--- src/rtl/instr_fetch.sv ---
// Instruction fetch: PC sequencer for a synchronous ROM, one in-flight
// request and a two-entry output FIFO with flush on redirect.
module instr_fetch #(
    parameter int ADDRESS_WIDTH = 8,
    parameter int DATA_WIDTH = 32,
    parameter logic [ADDRESS_WIDTH-1:0] RESET_PC = '0
) (
    input  logic                     clock,
    input  logic                     reset,
    output logic [ADDRESS_WIDTH-1:0] rom_address,
    input  logic [DATA_WIDTH-1:0]    rom_q,
    input  logic                     redirect_valid,
    input  logic [ADDRESS_WIDTH-1:0] redirect_pc,
    output logic                     out_valid,
    input  logic                     out_ready,
    output logic [ADDRESS_WIDTH-1:0] out_pc,
    output logic [DATA_WIDTH-1:0]    out_instr
);

    logic [ADDRESS_WIDTH-1:0] fetch_pc;
    logic [ADDRESS_WIDTH-1:0] p1_pc;
    logic                     p1_valid;
    logic [ADDRESS_WIDTH-1:0] fifo_pc [2];
    logic [DATA_WIDTH-1:0]    fifo_instr [2];
    logic                     rd_ptr;
    logic                     wr_ptr;
    logic [1:0]               count;
    logic                     pop;
    logic                     issue;
    logic [2:0]               occupancy;

    assign out_valid   = (count != 2'd0);
    assign pop         = out_valid & out_ready;
    // Words that will sit in the FIFO once the in-flight word lands.
    assign occupancy   = {1'b0, count} + {2'b00, p1_valid} - {2'b00, pop};
    assign issue       = ~redirect_valid & (occupancy < 3'd2);
    assign rom_address = fetch_pc;
    assign out_pc      = fifo_pc[rd_ptr];
    assign out_instr   = fifo_instr[rd_ptr];

    always_ff @(posedge clock or posedge reset) begin
        if (reset) begin
            fetch_pc      <= RESET_PC;
            p1_pc         <= '0;
            p1_valid      <= 1'b0;
            count         <= 2'd0;
            rd_ptr        <= 1'b0;
            wr_ptr        <= 1'b0;
            fifo_pc[0]    <= '0;
            fifo_pc[1]    <= '0;
            fifo_instr[0] <= '0;
            fifo_instr[1] <= '0;
        end else if (redirect_valid) begin
            fetch_pc <= redirect_pc & ~ADDRESS_WIDTH'(3);
            p1_valid <= 1'b0;
            count    <= 2'd0;
            rd_ptr   <= 1'b0;
            wr_ptr   <= 1'b0;
        end else begin
            p1_valid <= issue;
            if (issue) begin
                p1_pc    <= fetch_pc;
                fetch_pc <= fetch_pc + ADDRESS_WIDTH'(4);
            end
            if (p1_valid) begin
                fifo_pc[wr_ptr]    <= p1_pc;
                fifo_instr[wr_ptr] <= rom_q;
                wr_ptr             <= ~wr_ptr;
            end
            if (pop) begin
                rd_ptr <= ~rd_ptr;
            end
            count <= count + {1'b0, p1_valid} - {1'b0, pop};
        end
    end

endmodule

--- config.mk ---
export PLATFORM = asap7
export DESIGN_NAME = instr_fetch
export DESIGN_NICKNAME = d
export VERILOG_FILES = /design/src/rtl/instr_fetch.sv
export SDC_FILE = /design/constraint.sdc
export NUM_CORES = 1
export LEC_CHECK = 0
export BUFFER_PORTS_ARGS = -buffer_cell BUFx4_ASAP7_75t_R
export CORE_MARGIN = 1
export CORE_UTILIZATION = 50
export CORNER = TC
export CTS_CLUSTER_DIAMETER = 50
export DETAILED_ROUTE_END_ITERATION = 7
export PLACE_DENSITY = 0.8
export SKIP_CTS_REPAIR_TIMING = 1
export SLEW_MARGIN = 0
export SYNTH_ARGS = -nofsm -noshare
export SYNTH_HDL_FRONTEND = slang
export SYNTH_SLANG_ARGS = --single-unit
--- constraint.sdc ---
# times in ps, capacitances in fF
create_clock -name clock -period 360 [get_ports clock]
set_clock_uncertainty 5 [all_clocks]
set_input_delay 36 -clock clock [delete_from_list [all_inputs] [get_ports clock]]
set_output_delay 36 -clock clock [all_outputs]
set_load 1 [all_outputs]
==> out/metrics.cfg, run 1 <==
[die]
io_pins = 93
rows = 42
die_w_um = 13.7
start_util = 0.516
core_um2 = 132
die_h_um = 13.7
dieArea_um2 = 187

[finish]
final_cell_mix = 122 x OA21x2, 121 x NAND2x1, 95 x BUFx4
drive_gt1_frac = 0.414
final_nets = 711
fillers = 650
final_cells = 755
diodes = 0
syn_to_final_growth_pct = 26.1
final_common_cell = OA21x2

[clock_network]
numCtsBuffers = 9
cts.sinks = 93
htreeDepth = 3
cts_tree = done
root_buffer = BUFx4
clk_latency_ps = 64
cts_buffer_depth = 2
clk_pin_slew_worst_paths_ps = 24

[place]
port_buffers = 86
post-place-ws_ps = 93.1
dp.final_hpwl_um = 784
finalWeightedCongestion = 0.527
place_inst = 703

[power]
leakage_nw = 58.9
combPwrFrac = 0.378
switchingPower_mw = 0.323
clockPowerShare = 0.170
netSwitchingFraction = 0.295
vdd_drop_max_mv = 4.14
powerDensity_nw_per_um2 = 12800
seqPwrFrac = 0.452
p_int_mw = 0.771

[route]
wl_m3_um = 570
vias = 4626
route.detailed.drc = 0
firstDrtPassIters = 3
first_iter_violations = 72
vias_per_cell = 6.13
wl_um = 1190
wl_per_cell_um = 1.58
ant_nets = 0
m2_length_um = 454
wl_m4_um = 110

[timing]
period_share = 0.968
slew-limit-headroom = 0.422
hold_violations = 0
drv_slew = 0
setup_ws_ps = 11.4
layout_min_cycle_time_ps = 349
holdWs_ps = 6.55
fmax_ghz = 2.87
max_slew.worst_pin.slew_ps = 185
setup_viol = 0

[run]
drv_cap = 0

[global_route]
grt.overflow.total = 0
grt_usage = 0.0811
grt_pass1_wl_um = 1960
grt_pass1_vias = 4314
grt_max_degree = 77

[worst_setup_path]
crit_chain = BUFx3 -> NAND2x1 -> OA21x2 -> BUFx4
criticalPathCategory = register to output pin
cp_max_fo = 54
endpoint_kind = output pin
reg2reg_to = fifo_instr[11]$_DFFE_PP0P_
cp_slowest_cell = DFFASRHQNx1
cp_slowest_stage_delay_ps = 63
worstSetupStartpointType = register
ff2ff_path_depth = 4
arrival_ps = 308
r2r_start = p1_valid$_DFF_PP0_
r2r_slack_ps = 84
required_ps = 319

[worst_hold_path]
min_path_type = primary input to register
holdPathStages = 3
hp-start = redirect_valid
hold_end = rom_address[7]$_DFFE_PP0P_

[synthesis]
ys_warn_count = 1
yosysSeqAreaShare = 0.519
ys_types = 28
syn_area_per_cell_um2 = 0.146
syn_area_um2 = 68.0
syn-instance-count = 467
ys_ff_latch = 93

[run_status]
status = complete, no violations

[power groups by stage]
stage | Combinational [mW] | Clock [mW] | Sequential, mW
final | 0.414 | 0.186 | 0.494
after global routing | 0.437 | 0.198 | 0.500
after CTS | 0.409 | 0.189 | 0.494
after detailed placement | 0.407 | 0 | 0.503
after global placement | 0.402 | 0 | 0.501
after floorplan | 0.308 | 0 | 0.496
[worst max path at each step]
stage,startpoint,to,slack (ps)
CTS,rd_ptr$_DFFE_PP0P_,out_instr[4],21
detailed placement,count[1]$_DFF_PP0_,rom_address[6]$_DFFE_PP0P_,93
finish,rd_ptr$_DFFE_PP0P_,out_instr[4],11
floorplan,reset,count[0]$_DFF_PP0_,73
global placement,count[0]$_DFF_PP0_,rom_address[6]$_DFFE_PP0P_,96
global route,rd_ptr$_DFFE_PP0P_,out_instr[4],-3
[kinds of logic (layout without fill, tap and decap cells)]
logic type / Yosys count / after routing / share of synthesized area
AO/OA/AOI/OAI: 142 / 142 / 0.217
AND/OR/NAND/NOR: 138 / 138 / 0.179
XOR/XNOR: 2 / 2 / 0.00472
flip-flops: 93 / 93 / 0.519
other: 2 / 97 / 0.00129
buffers and inverters: 90 / 199 / 0.0787
[synthesized netlist by cell type (all sizes together)]
cell	number	share of area
AO221	4	0.0088
NAND2	122	0.16
TIEHI	1	0.00064
OA211	1	0.0017
TIELO	1	0.00064
OA21	122	0.18
NOR2	3	0.0039
DFFASRHQN	93	0.52
OR4	1	0.0015
OR2	1	0.0013
AO21	5	0.0064
OR3	3	0.0039
BUF	34	0.042
OAI21	2	0.0034
AND2	4	0.0051
XOR2	1	0.0024
AO32	3	0.0051
AND4	1	0.0017
AOI21	5	0.0086
INV	56	0.037
AND3	3	0.0039
XNOR2	1	0.0024
[cell type report]
| type | instances | area [µm²] | area share |
|---|---|---|---|
| Clock buffer | 15 | 1.87 | 0.0218 |
| Inverter | 56 | 2.54 | 0.0296 |
| Multi-Input combinational cell | 282 | 27.3 | 0.318 |
| Sequential cell | 93 | 35.3 | 0.411 |
| Tap cell | 84 | 2.45 | 0.0286 |
| Tie cell | 97 | 4.24 | 0.0495 |
| Timing Repair Buffer | 128 | 12.1 | 0.141 |
[metal layers]
metal	share of wire	track usage	vias up
M7	0	0	-
M6	0	0	0
M5	0.049	0.0346	0
M4	0.092	0.0233	57
M3	0.48	0.156	251
M2	0.38	0.187	2536
M1	-	-	1782
[critical path: cells and delay by family (launching register included)]
family | cells | cell delay, ps
and+or+nand+nor | 1 | 41
buffers and inverters | 2 | 84
DFF | 1 | 63
AOI/OAI and AO/OA | 1 | 27
[stage by stage]
| step | utilization | total power, mW | TNS (ps) | instance area [µm²] |
|---|---|---|---|---|
| floorplan | - | 0.804 | 0 | 72.1 |
| global placement | 0.616 | 0.903 | 0 | 81.1 |
| global route | 0.651 | 1.13 | -5.52 | 85.7 |
| finish | 0.651 | 1.09 | 0 | 85.7 |
| detailed placement | 0.616 | 0.910 | 0 | 81.1 |
| CTS | 0.630 | 1.09 | 0 | 83.0 |
[flip-flops by register name (all words and copies together) (netlist names)]
register and count:
rom_address 6, p1_pc 6, fifo_pc 12, rd_ptr 1, count 2, fifo_instr 64
wr_ptr 1, p1_valid 1
Power figures use the tool's default switching activity.
==> run 2, diff against run 1 <==
CORE_ASPECT_RATIO = 1.4   (was unset)
MAX_ROUTING_LAYER = M5   (was unset)
==> out/metrics.cfg, run 2 (synthesized netlist as in run 1, its figures left out) <==
[run_status]
status = complete, no violations

[die]
core_um2 = 132  ; +0.22%
die_h_um = 15.8  ; +16%
io_pins = 93  ; unchanged
rows = 50  ; +19%
dieArea_um2 = 187  ; +0.36%
start_util = 0.515  ; -0.00114
die_w_um = 11.9  ; -13%

[route]
vias_per_cell = 5.91  ; -3.5%
firstDrtPassIters = 3  ; unchanged
wl_per_cell_um = 1.58  ; about the same
vias = 4551  ; -1.6%
ant_nets = 0  ; unchanged
wl_um = 1220  ; +1.9%
first_iter_violations = 117  ; +63%
route.detailed.drc = 0  ; unchanged

[finish]
final_common_cell = OA21x2
final_cell_mix = 122 x OA21x2, 121 x NAND2x1, 95 x BUFx4
diodes = 0  ; unchanged
largest_register_ffs = 64  ; unchanged
finish.utilization = 0.651  ; about the same
fillers = 701  ; +7.8%
final_cells = 770  ; +2.0%
top_regs = fifo_instr (64), fifo_pc (12)
drive_gt1_frac = 0.413  ; -0.000874
regMostFlops = fifo_instr
syn_to_final_growth_pct = 26.5
multi_input_area_um2 = 27.3  ; unchanged
seq_area_um2 = 35.3  ; unchanged
final_nets = 710  ; -0.14%

[power]
switchingPower_mw = 0.329  ; +1.8%
vdd_drop_max_mv = 3.85  ; -7.0%
powerDensity_nw_per_um2 = 12500  ; -1.7%
p_int_mw = 0.749  ; -2.8%
leakage_nw = 58.6  ; -0.49%
netSwitchingFraction = 0.305  ; +0.00981
fin_total_pwr_mw = 1.08  ; -1.4%
seqPwrFrac = 0.458  ; +0.006
combPwrFrac = 0.385  ; +0.007
clockPowerShare = 0.157  ; -0.013

[timing]
finalSetupTns_ps = 0  ; unchanged
period_share = 0.889  ; -0.0789
setup_ws_ps = 39.8  ; +28.4 ps
setup_viol = 0  ; unchanged
drv_slew = 0  ; unchanged
slew-limit-headroom = 0.520  ; +0.0976
layout_min_cycle_time_ps = 320  ; -28.4 ps
rsz0062_at_grt = no
max_slew.worst_pin.slew_ps = 154  ; -31.2 ps
fmax_ghz = 3.12  ; +8.9%
hold_violations = 0  ; unchanged

[global_route]
grt.overflow.total = 0  ; unchanged
grt_pass1_wl_um = 2000  ; +2.0%
grt_pass1_vias = 4395  ; +1.9%
grt_max_degree = 79  ; +2.6%
grt_usage = 0.106  ; +0.0250

[place]
post-place-ws_ps = 89.1  ; -4.08 ps
dp.final_hpwl_um = 808  ; +3.0%
port_buffers = 86  ; unchanged
finalWeightedCongestion = 0.598  ; +14%
place_inst = 718  ; +2.1%

[clock_network]
clk_latency_ps = 64  ; about the same
cts_tree = done
cts_buffer_depth = 2  ; unchanged
clk_pin_slew_worst_paths_ps = 25  ; about the same
cts.sinks = 93  ; unchanged
htreeDepth = 3  ; unchanged
root_buffer = BUFx4
numCtsBuffers = 9  ; unchanged

[worst_setup_path]
worstSetupStartpointType = register
arrival_ps = 279  ; -28 ps
criticalPathCategory = register to output pin
required_ps = 319  ; about the same
cp_max_fo = 78  ; +44%
endpoint_kind = output pin

[worst_hold_path]
min_path_type = primary input to register

[run]
drv_cap = 0  ; unchanged

-- run 2: cell count changes in the layout (fill, tap and decap cells not counted) --
| cell | change |
|---|---|
| BUFx8 | -4 |
| INVx4 | +1 |
| BUFx3 | -2 |
| BUFx10 | +2 |
| INVx3 | +2 |
-- run 2: path summary, 6_finish.rpt --
kind / from / to / slack [ps] / depth (start not counted)
worst max register to register: p1_valid$_DFF_PP0_ / fifo_instr[56]$_DFFE_PP0P_ / 78 / 4
max in group asynchronous: reset / fifo_instr[38]$_DFFE_PP0P_ / 217 / 4
min in group asynchronous: reset / fifo_instr[34]$_DFFE_PP0P_ / 15 / 3
worst min register to register: p1_pc[3]$_DFFE_PP0P_ / p1_pc[3]$_DFFE_PP0P_ / 53 / 1
worst max-delay path: rd_ptr$_DFFE_PP0P_ / out_pc[6] / 40 / 4
worst min-delay path: redirect_valid / rom_address[4]$_DFFE_PP0P_ / 6 / 3
-- run 2: layout make-up --
class | instances | share of cell area
sequential | 93 | 0.410
multi-input combinational | 282 | 0.317
timing repair buffer | 127 | 0.141
tie | 97 | 0.0494
tap | 100 | 0.0339
inverter | 56 | 0.0295
clock buffer | 12 | 0.0159
clock inverter | 3 | 0.00271
-- run 2: critical path, stage by stage, from the launching register on --
cell and delay (ps):
DFFASRHQNx1 63, BUFx6f 55, NAND2x1 32, OA21x2 26, BUFx4 24
-- run 2: power by group through the flow --
stage | registers (mW) | logic, mW | clock network [mW]
6_report | 0.493 | 0.415 | 0.169
3_5_place_dp | 0.503 | 0.408 | 0
5_1_grt | 0.500 | 0.437 | 0.180
4_1_cts | 0.494 | 0.411 | 0.172
3_3_place_gp | 0.501 | 0.402 | 0
2_1_floorplan | 0.496 | 0.308 | 0
-- run 2: per-layer routing --
layer / wire, µm / track usage / part of all wire / up-vias
M1: - / - / - / 1779
M2: 432 / 0.171 / 0.36 / 2483
M3: 628 / 0.170 / 0.52 / 222
M4: 87 / 0.0224 / 0.072 / 67
M5: 68 / 0.0346 / 0.056 / 0
M6: 0 / - / 0 / 0
M7: 0 / - / 0 / -
-- run 2: stage by stage --
step,hold slack [ps],instance area (µm²)
after detailed placement,53.7,81.6
after global routing,2.53,85.9
after CTS,-7.79,83.2
after global placement,53.1,81.6
final,5.95,85.9
after floorplan,41.7,72.1
